<file path="src/rtl/calc_pkg.sv">
// ----------------------------------------------------------------------------
// calc_pkg
// Shared types and constants for the calculator keypad entry path.
//   state_t    : entry controller states
//   DATA_W     : operand width
//   MAX_DIGITS : decimal digits an operand may hold
//   MAX_VAL    : largest operand value representable in DATA_W bits
// ----------------------------------------------------------------------------
package calc_pkg;

    typedef enum logic [1:0] {
        IDLE  = 2'd0,   // no digits held
        ENTRY = 2'd1,   // 1..MAX_DIGITS digits held
        WRITE = 2'd2,   // single-cycle register-file write strobe
        CLEAR = 2'd3    // single-cycle register-file clear strobe
    } state_t;

    localparam int DATA_W     = 8;
    localparam int MAX_DIGITS = 3;
    localparam int MAX_VAL    = 255;

endpackage

</file>
<file path="src/rtl/operand_entry_if.sv">
// ----------------------------------------------------------------------------
// operand_entry_if
// Bundles the keypad strobes, the register-file write/clear port and the
// display status of the operand entry controller.
//   master : keypad side, drives key strobes, observes everything else
//   slave  : operand_entry, consumes key strobes, drives port and status
// Signals:
//   digit_valid, digit, key_enter, key_del, key_clear  (keypad strobes)
//   write_data, write_enable, write_address, regs_clear (register file)
//   entry_value, digit_count, slot_ptr, full, err       (display status)
// ----------------------------------------------------------------------------
interface operand_entry_if #(
    parameter int ADDR_W = 4
);
    import calc_pkg::*;

    logic              digit_valid;
    logic [3:0]        digit;
    logic              key_enter;
    logic              key_del;
    logic              key_clear;

    logic [DATA_W-1:0] write_data;
    logic              write_enable;
    logic [ADDR_W-1:0] write_address;
    logic              regs_clear;

    logic [DATA_W-1:0] entry_value;
    logic [1:0]        digit_count;
    logic [ADDR_W-1:0] slot_ptr;
    logic              full;
    logic              err;

    modport master (
        output digit_valid, digit, key_enter, key_del, key_clear,
        input  write_data, write_enable, write_address, regs_clear,
        input  entry_value, digit_count, slot_ptr, full, err
    );

    modport slave (
        input  digit_valid, digit, key_enter, key_del, key_clear,
        output write_data, write_enable, write_address, regs_clear,
        output entry_value, digit_count, slot_ptr, full, err
    );

endinterface

</file>
<file path="src/rtl/dec_accum.sv">
// ----------------------------------------------------------------------------
// dec_accum
// Combinational decimal arithmetic for the operand entry controller.
//   value    in  current operand
//   count    in  digits currently held
//   digit    in  candidate BCD digit (10..15 invalid)
//   appended out value*10 + digit (low DATA_W bits)
//   fits     out candidate digit is valid, a digit slot is free and the
//                appended value stays within MAX_VAL
//   divided  out value/10, i.e. the operand with its last digit removed
// ----------------------------------------------------------------------------
module dec_accum
    import calc_pkg::*;
(
    input  logic [DATA_W-1:0] value,
    input  logic [1:0]        count,
    input  logic [3:0]        digit,
    output logic [DATA_W-1:0] appended,
    output logic              fits,
    output logic [DATA_W-1:0] divided
);

    // 10 bits suffice because an append is only accepted with fewer than
    // MAX_DIGITS digits held, which bounds value at 99.
    logic [9:0] wide;

    assign wide     = ({2'b00, value} * 10'd10) + {6'b000000, digit};
    assign appended = wide[DATA_W-1:0];
    assign fits     = (digit <= 4'd9) &&
                      (count < MAX_DIGITS[1:0]) &&
                      (wide <= MAX_VAL[9:0]);
    assign divided  = value / 8'd10;

endmodule

</file>
<file path="src/rtl/operand_entry.sv">
// ----------------------------------------------------------------------------
// operand_entry
// Keypad-side entry controller in front of the calculator register file.
// Accumulates up to three decimal digits into an 8-bit operand, supports
// delete-last-digit, commits the operand on Enter to the next register slot
// and issues a one-cycle register-file clear on Clear.
//   clk  in  system clock, rising edge
//   rst  in  asynchronous active-high reset
//   bus  slave modport of operand_entry_if (keys in, write port/status out)
// Parameters:
//   NUM_OPS  operand slots, filled 0..NUM_OPS-1 (<= 2**ADDR_W)
//   ADDR_W   width of write_address / slot_ptr
// ----------------------------------------------------------------------------
module operand_entry
    import calc_pkg::*;
#(
    parameter int NUM_OPS = 3,
    parameter int ADDR_W  = 4
) (
    input  logic           clk,
    input  logic           rst,
    operand_entry_if.slave bus
);

    localparam logic [ADDR_W:0] LastSlot = NUM_OPS[ADDR_W:0];

    state_t            state,      stateNext;
    logic [DATA_W-1:0] entryValue, entryNext;
    logic [1:0]        digitCount, countNext;
    logic [ADDR_W-1:0] slotPtr,    slotNext;
    logic              full,       fullNext;
    logic [DATA_W-1:0] writeData,  writeDataNext;
    logic [ADDR_W-1:0] writeAddr,  writeAddrNext;
    logic              err,        errNext;

    logic [DATA_W-1:0] appended;
    logic [DATA_W-1:0] divided;
    logic              fits;
    logic [ADDR_W:0]   slotInc;
    logic              otherKey;

    dec_accum accum (
        .value    (entryValue),
        .count    (digitCount),
        .digit    (bus.digit),
        .appended (appended),
        .fits     (fits),
        .divided  (divided)
    );

    // Extra bit so "all slots used" is detectable even at NUM_OPS == 2**ADDR_W.
    assign slotInc  = {1'b0, slotPtr} + {{ADDR_W{1'b0}}, 1'b1};
    assign otherKey = bus.digit_valid | bus.key_enter | bus.key_del;

    always_ff @(posedge clk or posedge rst) begin
        if (rst) begin
            state      <= IDLE;
            entryValue <= '0;
            digitCount <= '0;
            slotPtr    <= '0;
            full       <= 1'b0;
            writeData  <= '0;
            writeAddr  <= '0;
            err        <= 1'b0;
        end else begin
            state      <= stateNext;
            entryValue <= entryNext;
            digitCount <= countNext;
            slotPtr    <= slotNext;
            full       <= fullNext;
            writeData  <= writeDataNext;
            writeAddr  <= writeAddrNext;
            err        <= errNext;
        end
    end

    always_comb begin
        stateNext     = state;
        entryNext     = entryValue;
        countNext     = digitCount;
        slotNext      = slotPtr;
        fullNext      = full;
        writeDataNext = writeData;
        writeAddrNext = writeAddr;
        errNext       = 1'b0;

        case (state)
            WRITE: begin
                // The write completes regardless of keys; a clear seen now
                // runs straight after, any other key is rejected.
                slotNext  = slotInc[ADDR_W-1:0];
                fullNext  = (slotInc == LastSlot);
                entryNext = '0;
                countNext = '0;
                if (bus.key_clear) begin
                    stateNext = CLEAR;
                end else begin
                    stateNext = IDLE;
                    errNext   = otherKey;
                end
            end

            CLEAR: begin
                slotNext  = '0;
                fullNext  = 1'b0;
                entryNext = '0;
                countNext = '0;
                stateNext = IDLE;
                errNext   = otherKey | bus.key_clear;
            end

            default: begin
                // IDLE / ENTRY: only the highest-priority strobe is acted on.
                if (bus.key_clear) begin
                    stateNext = CLEAR;
                end else if (bus.key_enter) begin
                    if ((state == ENTRY) && !full) begin
                        stateNext     = WRITE;
                        writeDataNext = entryValue;
                        writeAddrNext = slotPtr;
                    end else begin
                        errNext = 1'b1;
                    end
                end else if (bus.key_del) begin
                    if (state == ENTRY) begin
                        entryNext = divided;
                        countNext = digitCount - 2'd1;
                        if (digitCount == 2'd1) begin
                            stateNext = IDLE;
                        end
                    end
                end else if (bus.digit_valid) begin
                    // A leading zero is silently ignored.
                    if (!((bus.digit == 4'd0) && (digitCount == 2'd0))) begin
                        if (fits) begin
                            entryNext = appended;
                            countNext = digitCount + 2'd1;
                            stateNext = ENTRY;
                        end else begin
                            errNext = 1'b1;
                        end
                    end
                end
            end
        endcase
    end

    // Strobes decode straight from state so reset drops them asynchronously.
    assign bus.write_enable  = (state == WRITE);
    assign bus.regs_clear    = (state == CLEAR);
    assign bus.write_data    = writeData;
    assign bus.write_address = writeAddr;
    assign bus.entry_value   = entryValue;
    assign bus.digit_count   = digitCount;
    assign bus.slot_ptr      = slotPtr;
    assign bus.full          = full;
    assign bus.err           = err;

endmodule

</file>
<file path="src/flat_wrapper.sv">
// flat-port wrapper written by rule: the top's interface ports become plain ports
module operand_entry_flat import calc_pkg::*;
#(
    parameter int NUM_OPS = 3,
    parameter int ADDR_W  = 4
)
  (clk, rst, bus_digit_valid, bus_digit, bus_key_enter, bus_key_del, bus_key_clear, bus_write_data, bus_write_enable, bus_write_address, bus_regs_clear, bus_entry_value, bus_digit_count, bus_slot_ptr, bus_full, bus_err);
  operand_entry_if #(.ADDR_W(ADDR_W)) bus_i ();
  input  logic clk;
  input  logic rst;
  input wire logic [$bits(bus_i.digit_valid)-1:0] bus_digit_valid;
  input wire logic [$bits(bus_i.digit)-1:0] bus_digit;
  input wire logic [$bits(bus_i.key_enter)-1:0] bus_key_enter;
  input wire logic [$bits(bus_i.key_del)-1:0] bus_key_del;
  input wire logic [$bits(bus_i.key_clear)-1:0] bus_key_clear;
  output wire logic [$bits(bus_i.write_data)-1:0] bus_write_data;
  output wire logic [$bits(bus_i.write_enable)-1:0] bus_write_enable;
  output wire logic [$bits(bus_i.write_address)-1:0] bus_write_address;
  output wire logic [$bits(bus_i.regs_clear)-1:0] bus_regs_clear;
  output wire logic [$bits(bus_i.entry_value)-1:0] bus_entry_value;
  output wire logic [$bits(bus_i.digit_count)-1:0] bus_digit_count;
  output wire logic [$bits(bus_i.slot_ptr)-1:0] bus_slot_ptr;
  output wire logic [$bits(bus_i.full)-1:0] bus_full;
  output wire logic [$bits(bus_i.err)-1:0] bus_err;
  assign bus_i.digit_valid = bus_digit_valid;
  assign bus_i.digit = bus_digit;
  assign bus_i.key_enter = bus_key_enter;
  assign bus_i.key_del = bus_key_del;
  assign bus_i.key_clear = bus_key_clear;
  assign bus_write_data = bus_i.write_data;
  assign bus_write_enable = bus_i.write_enable;
  assign bus_write_address = bus_i.write_address;
  assign bus_regs_clear = bus_i.regs_clear;
  assign bus_entry_value = bus_i.entry_value;
  assign bus_digit_count = bus_i.digit_count;
  assign bus_slot_ptr = bus_i.slot_ptr;
  assign bus_full = bus_i.full;
  assign bus_err = bus_i.err;
  operand_entry #(.NUM_OPS(NUM_OPS), .ADDR_W(ADDR_W)) u_core (.clk(clk), .rst(rst), .bus(bus_i));
endmodule
</file>
<file path="config.mk">
export PLATFORM = asap7
export DESIGN_NAME = operand_entry_flat
export DESIGN_NICKNAME = d
export VERILOG_FILES = /design/src/rtl/calc_pkg.sv /design/src/rtl/operand_entry_if.sv /design/src/rtl/dec_accum.sv /design/src/rtl/operand_entry.sv /design/src/flat_wrapper.sv
export SDC_FILE = /design/constraint.sdc
export NUM_CORES = 1
export LEC_CHECK = 0
export ABC_AREA = 1
export BUFFER_PORTS_ARGS = -buffer_cell BUFx2_ASAP7_75t_R
export CORE_MARGIN = 1.5
export CORE_UTILIZATION = 55
export CORNER = TC
export DETAILED_ROUTE_END_ITERATION = 12
export GPL_ROUTABILITY_DRIVEN = 0
export GPL_TIMING_DRIVEN = 0
export PLACE_DENSITY = 0.78
export SLEW_MARGIN = 20
export SYNTH_ARGS = -nofsm -noshare
export SYNTH_HDL_FRONTEND = slang
export SYNTH_HIERARCHICAL = 1
export SYNTH_MINIMUM_KEEP_SIZE = 0
export SYNTH_SLANG_ARGS = --single-unit
</file>
<file path="constraint.sdc">
# times in ps, capacitances in fF
create_clock -name clk -period 665 [get_ports clk]
set_clock_uncertainty 10 [all_clocks]
set_input_delay 99.75 -clock clk [delete_from_list [all_inputs] [get_ports clk]]
set_output_delay 99.75 -clock clk [all_outputs]
set_load 3 [all_outputs]
</file>
==> flow_metrics.py, run 1 <==
metrics = {
    "floorplan": {
        "start_util": 0.575,
        "num_rows": 29,
        "dieArea_um2": 125,
        "io_pins": 40,
        "dieHeight_um": 11.2,
        "dieWidth_um": 11.2,
        "coreArea_um2": 63.8,
    },
    "setup_path": {
        "critical_path.cell_chain": "INVx1 > BUFx2 > XOR2x2 > NAND2x1 > FAx1 > FAx1 > INVx1 > FAx1 > FAx1 > XOR2x2 > XNOR2x2 > OR3x1 > AOI221x1 > AND2x2 > OAI21x1 > AOI21x1 > BUFx3 > NAND2x1 > NAND2x1",
        "crit_type": "flop to flop",
        "required_ps": 687,
        "crit_path_top_delay_cell": "DFFASRHQNx1",
        "startpoint_type": "flop",
        "crit_fanout": 10,
        "critPathTopFamily": "adder cells",
        "crit_buf_inv": 4,
        "arrival_ps": 624,
        "cpMostUsedCell": "FAx1",
        "crit_path_max_incr_delay_ps": 66,
        "end_kind": "flop",
    },
    "cells_and_area": {
        "multi_input_area_um2": 21.0,
        "final_nets": 388,
        "antennaDiodeCount": 0,
        "layout-drive-gt1-share": 0.301,
        "n_fill_cell": 370,
        "seq_area_um2": 11.4,
        "utilization": 0.683,
        "syn_to_final_growth_pct": 18.7,
    },
    "placement": {
        "port_buffers": 38,
        "dpl.hpwl_um": 505,
    },
    "clock_network": {
        "hold_buffers": 0,
        "cts_setup_buffers": 0,
        "cts_sinks": 30,
        "htreeDepth": 2,
        "root_buffer": "BUFx2",
        "cts.repair.resized": 0,
        "cts_tree": "built",
        "clk_path_buf_depth": 2,
        "insertion_delay_ps": 50,
        "clk_pin_slew_ps": 28,
        "cts_buffers": 5,
    },
    "logic_synthesis": {
        "synth_top_area_frac": 0.310,
        "synth-warning-count": 34,
        "synth_cell_types": 33,
        "synth_flop_cell": "DFFASRHQNx1",
        "yosysMostFrequentCell": "INVx1",
        "synth_common_cells": "INVx1, NAND2x1, DFFASRHQNx1, NOR2x1, OAI21x1",
        "syn_inst": 294,
        "synthTopCellsByArea": "DFFASRHQNx1, NAND2x1, NOR2x1, OAI21x1, INVx1",
        "ys_seq_area_frac": 0.310,
        "synth_seq_cells": 30,
        "syn_avg_cell_area_um2": 0.125,
        "syn_area_um2": 36.7,
        "yosys.area.top_type": "DFFASRHQNx1",
        "async_reset_ff_frac": 1.00,
    },
    "pwr": {
        "p_leak_uw": 0.0305,
        "total_power_uw": 421,
        "seqPwrFrac": 0.216,
        "p_int_uw": 220,
        "swShare": 0.476,
        "peakVddDrop_v": 0.00210,
        "p_clk_frac": 0.089,
        "p_sw_uw": 201,
        "powerDensity_nw_per_um2": 9650,
        "power_frac_comb": 0.695,
    },
    "timing": {
        "hold_ws_ps": 46.8,
        "max_freq_ghz": 1.66,
        "finalHoldViolCount": 0,
        "grt_setup_unrepaired": "no",
        "fin_crit_sh": 0.906,
        "worstMarginPinSlew_ps": 107,
        "max_slew_margin": 0.665,
        "finalSetupViolations": 0,
        "setup_tns_ps": 0,
        "period_needed_ps": 602,
        "drv_slew": 0,
    },
    "grt": {
        "grt_pass1_vias": 2320,
        "grt_max_degree": 31,
        "grt_overflow": 0,
        "grt_pass1_wl_mm": 1.02,
        "grtUsageTotal": 0.0615,
    },
    "routing": {
        "wl_per_cell_um": 1.36,
        "vias": 2443,
        "routed-wl-m3_um": 292,
        "m4_length_um": 45,
        "ant_nets": 0,
        "wl_m2_um": 231,
        "drt-total-wl_um": 586,
        "drt_iter0_drc": 36,
        "dr.pass1.iters": 3,
        "viasPerCell": 5.68,
        "drc": 0,
    },
    "flow_run": {
        "cap_violations": 0,
    },
    "min_path": {
        "min_path_type": "primary input to async pin",
    },
    "status": {
        "status": "finished, final reports clean",
    },
}
-- per-layer routing --
metal	track usage	share of wire
M2	0.135	0.39
M3	0.125	0.50
M4	0.0203	0.077
M5	0.0180	0.027
M6	0	0
M7	0	0
-- final cells by class --
cell class,count,area share
multi-input combinational,190,0.483
sequential,30,0.261
timing repair buffer,40,0.0702
inverter,56,0.0572
buffer,16,0.0395
tap,58,0.0388
tie,33,0.0331
clock buffer,7,0.0177
-- power groups by stage --
stage	logic, uW	clock network, uW	registers, uW
finish	293	37.5	90.9
global route	308	40.0	92.4
CTS	295	37.9	91.1
detailed placement	294	0	92.6
global placement	292	0	92.4
floorplan	250	0	91.1
-- layout by cell type, fill, tap and decap left out --
master,Yosys,layout
AOI21x1,11,11
FAx1,6,6
NAND2x2,2,2
OAI21x1,22,22
OR4x1,1,1
BUFx10,0,2
NAND2x1,36,36
XOR2x2,11,11
NOR3x1,2,2
NOR2x2,4,4
OR3x1,5,5
AND2x2,11,11
AO32x1,1,1
INVx2,3,3
AND3x1,7,7
AOI211x1,2,2
AO21x1,9,9
BUFx2,6,49
INVx1,53,53
BUFx4f,2,2
TIEHIx1,1,30
TIELOx1,1,3
BUFx6f,3,5
AOI221x1,1,1
XNOR2x2,5,5
AND3x2,1,1
NOR2x1,30,30
AO21x2,8,8
AO22x1,8,8
BUFx12f,1,1
BUFx3,4,4
NAND3x1,3,3
OA21x2,4,4
DFFASRHQNx1,30,30
-- state kept, by name, indices dropped and copies added, names as in the netlist --
register                  flops
u_core/bus.digit_count        2
u_core/bus.entry_value        8
u_core/bus.err                1
u_core/bus.full               1
u_core/bus.slot_ptr           4
u_core/bus.write_address      4
u_core/bus.write_data         8
u_core/state                  2
-- metrics by stage --
step	std cells	area [um^2]	worst slack, ps
after CTS	428	43.3	58.3
after detailed placement	421	42.5	60.0
after global placement	421	42.5	60.2
final	430	43.6	62.8
after floorplan	325	38.1	78.9
after global routing	430	43.6	29.4
-- worst paths after layout --
check                                                from                        end  slack (ps)  cells past startpoint
max in group asynchronous                             rst  u_core/bus.entry_value[6]         510                      4
worst max-delay path            u_core/bus.entry_value[3]  u_core/bus.entry_value[5]          63                     19
min in group clk                 u_core/bus.write_data[3]   u_core/bus.write_data[3]          58                      2
worst min-delay path                                  rst   u_core/bus.write_data[2]          47                      2
worst min register to register   u_core/bus.write_data[3]   u_core/bus.write_data[3]          58                      2
worst max register to register  u_core/bus.entry_value[3]  u_core/bus.entry_value[5]          63                     19
-- logic make-up (layout without fill, tap and decap cells) --
group                      Yosys count  in the layout  share of synthesized area
and+or+nand+nor                    102            102                      0.263
buffers and inverters               72            119                      0.115
AOI/OAI and AO/OA                   66             66                      0.207
DFF                                 30             30                      0.310
xor gates and xnor gates            16             16                     0.0699
adders and majority gates            6              6                     0.0334
other                                2             33                    0.00238
No activity file was read; power rests on OpenSTA's default activity.
==> run 2, diff against run 1 <==
- PLACE_DENSITY: 0.78 -> 0.88
==> flow_metrics.py, run 2 (synthesis results as in run 1) <==
metrics = {
    "status": {
        "status": "finished, final reports clean",
    },
    "clock_network": {
        "clk_pin_slew_ps": 24,
        "cts_buffers": 5,
        "cts_setup_buffers": 0,
        "htreeDepth": 2,
        "insertion_delay_ps": 49,
        "cts.repair.resized": 0,
        "cts_sinks": 30,
        "cts_tree": "built",
        "hold_buffers": 0,
        "root_buffer": "BUFx2",
        "clk_path_buf_depth": 2,
    },
    "floorplan": {
        "start_util": 0.575,
        "dieHeight_um": 11.2,
        "num_rows": 29,
        "coreArea_um2": 63.8,
        "io_pins": 40,
        "dieWidth_um": 11.2,
        "dieArea_um2": 125,
    },
    "cells_and_area": {
        "final_cell_mix": "INVx1, BUFx2, NAND2x1",
        "seq_area_um2": 11.4,
        "n_fill_cell": 369,
        "layout-drive-gt1-share": 0.298,
        "syn_to_final_growth_pct": 17.4,
        "antennaDiodeCount": 0,
        "design_area_um2": 43.1,
        "final_nets": 386,
        "layout_commonest_cell": "INVx1",
        "fin_cells": 427,
        "multi_input_area_um2": 21.0,
        "utilization": 0.675,
    },
    "timing": {
        "grt_setup_unrepaired": "no",
        "worst_slack_ps": 67.0,
        "period_needed_ps": 598,
        "fin_crit_sh": 0.899,
        "setup_tns_ps": 0,
        "worstMarginPinSlew_ps": 128,
        "finalSetupViolations": 0,
        "finalHoldViolCount": 0,
        "max_slew_margin": 0.601,
        "drv_slew": 0,
        "max_freq_ghz": 1.67,
    },
    "grt": {
        "grt_pass1_vias": 2362,
        "grt_overflow": 0,
        "grt_max_degree": 31,
        "grtUsageTotal": 0.0649,
        "grt_pass1_wl_mm": 1.07,
    },
    "routing": {
        "dr.pass1.iters": 3,
        "vias": 2472,
        "drc": 0,
        "drt-total-wl_um": 608,
        "routed.top_layer": "M5",
        "viasPerCell": 5.79,
        "wl_m2_um": 229,
        "ant_nets": 0,
        "m4_length_um": 42,
        "wl_per_cell_um": 1.42,
        "drt_iter0_drc": 49,
        "routed-wl-m3_um": 312,
    },
    "flow_run": {
        "cap_violations": 0,
    },
    "placement": {
        "place_area_um2": 42.5,
        "placed_cells": 421,
        "port_buffers": 38,
        "preCtsSetupSlack_ps": 63.3,
        "dpl.hpwl_um": 506,
    },
    "setup_path": {
        "crit_buf_inv": 4,
        "critPathTopFamily": "adder cells",
        "critical_path.cell_chain": "INVx1 > BUFx2 > XOR2x2 > NAND2x1 > FAx1 > FAx1 > INVx1 > FAx1 > FAx1 > XOR2x2 > XNOR2x2 > OR3x1 > AOI221x1 > AND2x2 > OAI21x1 > AOI21x1 > BUFx3 > NAND2x1 > NAND2x1",
        "startpoint_type": "flop",
        "cpMostUsedCell": "FAx1",
        "crit_fanout": 10,
        "required_ps": 687,
        "arrival_ps": 620,
        "crit_type": "flop to flop",
        "crit_path_top_delay_cell": "DFFASRHQNx1",
        "end_kind": "flop",
        "crit_path_max_incr_delay_ps": 66,
    },
    "min_path": {
        "min_path_type": "flop to flop",
    },
    "pwr": {
        "powerDensity_nw_per_um2": 9580,
        "p_leak_uw": 0.0298,
        "peakVddDrop_v": 0.00205,
    },
}
-- run 2: cell count changes in the layout (fill, tap and decap cells not counted) --
cell,previous run,this run
BUFx8,0,1
BUFx6f,5,3
INVx2,3,4
BUFx10,2,0
INVx1,53,52
-- run 2: metal layers --
metal	up-vias	global-route usage
M7	-	0
M6	0	0
M5	0	0.0223
M4	24	0.0155
M3	90	0.134
M2	1346	0.143
M1	1012	-
-- run 2: report_power, final --
group          switching, uW  total, uW  internal, uW
clock network           16.1       28.8          12.7
logic                    170        293           123
registers               14.0       91.2          77.2
total                    200        413           212
-- run 2: layout make-up --
class | instances | area share
Timing Repair Buffer | 38 | 0.0643
Tap cell | 58 | 0.0393
Buffer | 16 | 0.0399
Tie cell | 33 | 0.0335
Multi-Input combinational cell | 190 | 0.488
Clock buffer | 6 | 0.0125
Inverter | 56 | 0.0582
Sequential cell | 30 | 0.264
-- run 2: tightest hold or removal path, delay by kind of cell, from the launching register on --
family / cells / cell delay, ps
compound gates: 1 / 21
flops: 1 / 54
buf+inv: 1 / 11
-- run 2: path summary, 6_finish.rpt --
kind,from,endpoint,slack (ps),depth (start not counted)
max in group asynchronous,rst,u_core/bus.entry_value[2],548,2
hold reg to reg,u_core/bus.write_data[3],u_core/bus.write_data[3],59,2
setup reg to reg,u_core/bus.entry_value[3],u_core/bus.entry_value[7],67,19
min in group asynchronous,rst,u_core/bus.write_address[0],63,2
setup / recovery,u_core/bus.entry_value[3],u_core/bus.entry_value[7],67,19
hold / removal,u_core/bus.write_data[3],u_core/bus.write_data[3],59,2
-- run 2: through the flow --
step / total power [uW] / hold WS [ps]
2_1_floorplan: 341 / 64.5
3_3_place_gp: 383 / 59.9
3_5_place_dp: 387 / 60.3
4_1_cts: 415 / 59.2
5_1_grt: 432 / 62.0
6_report: 413 / 58.8
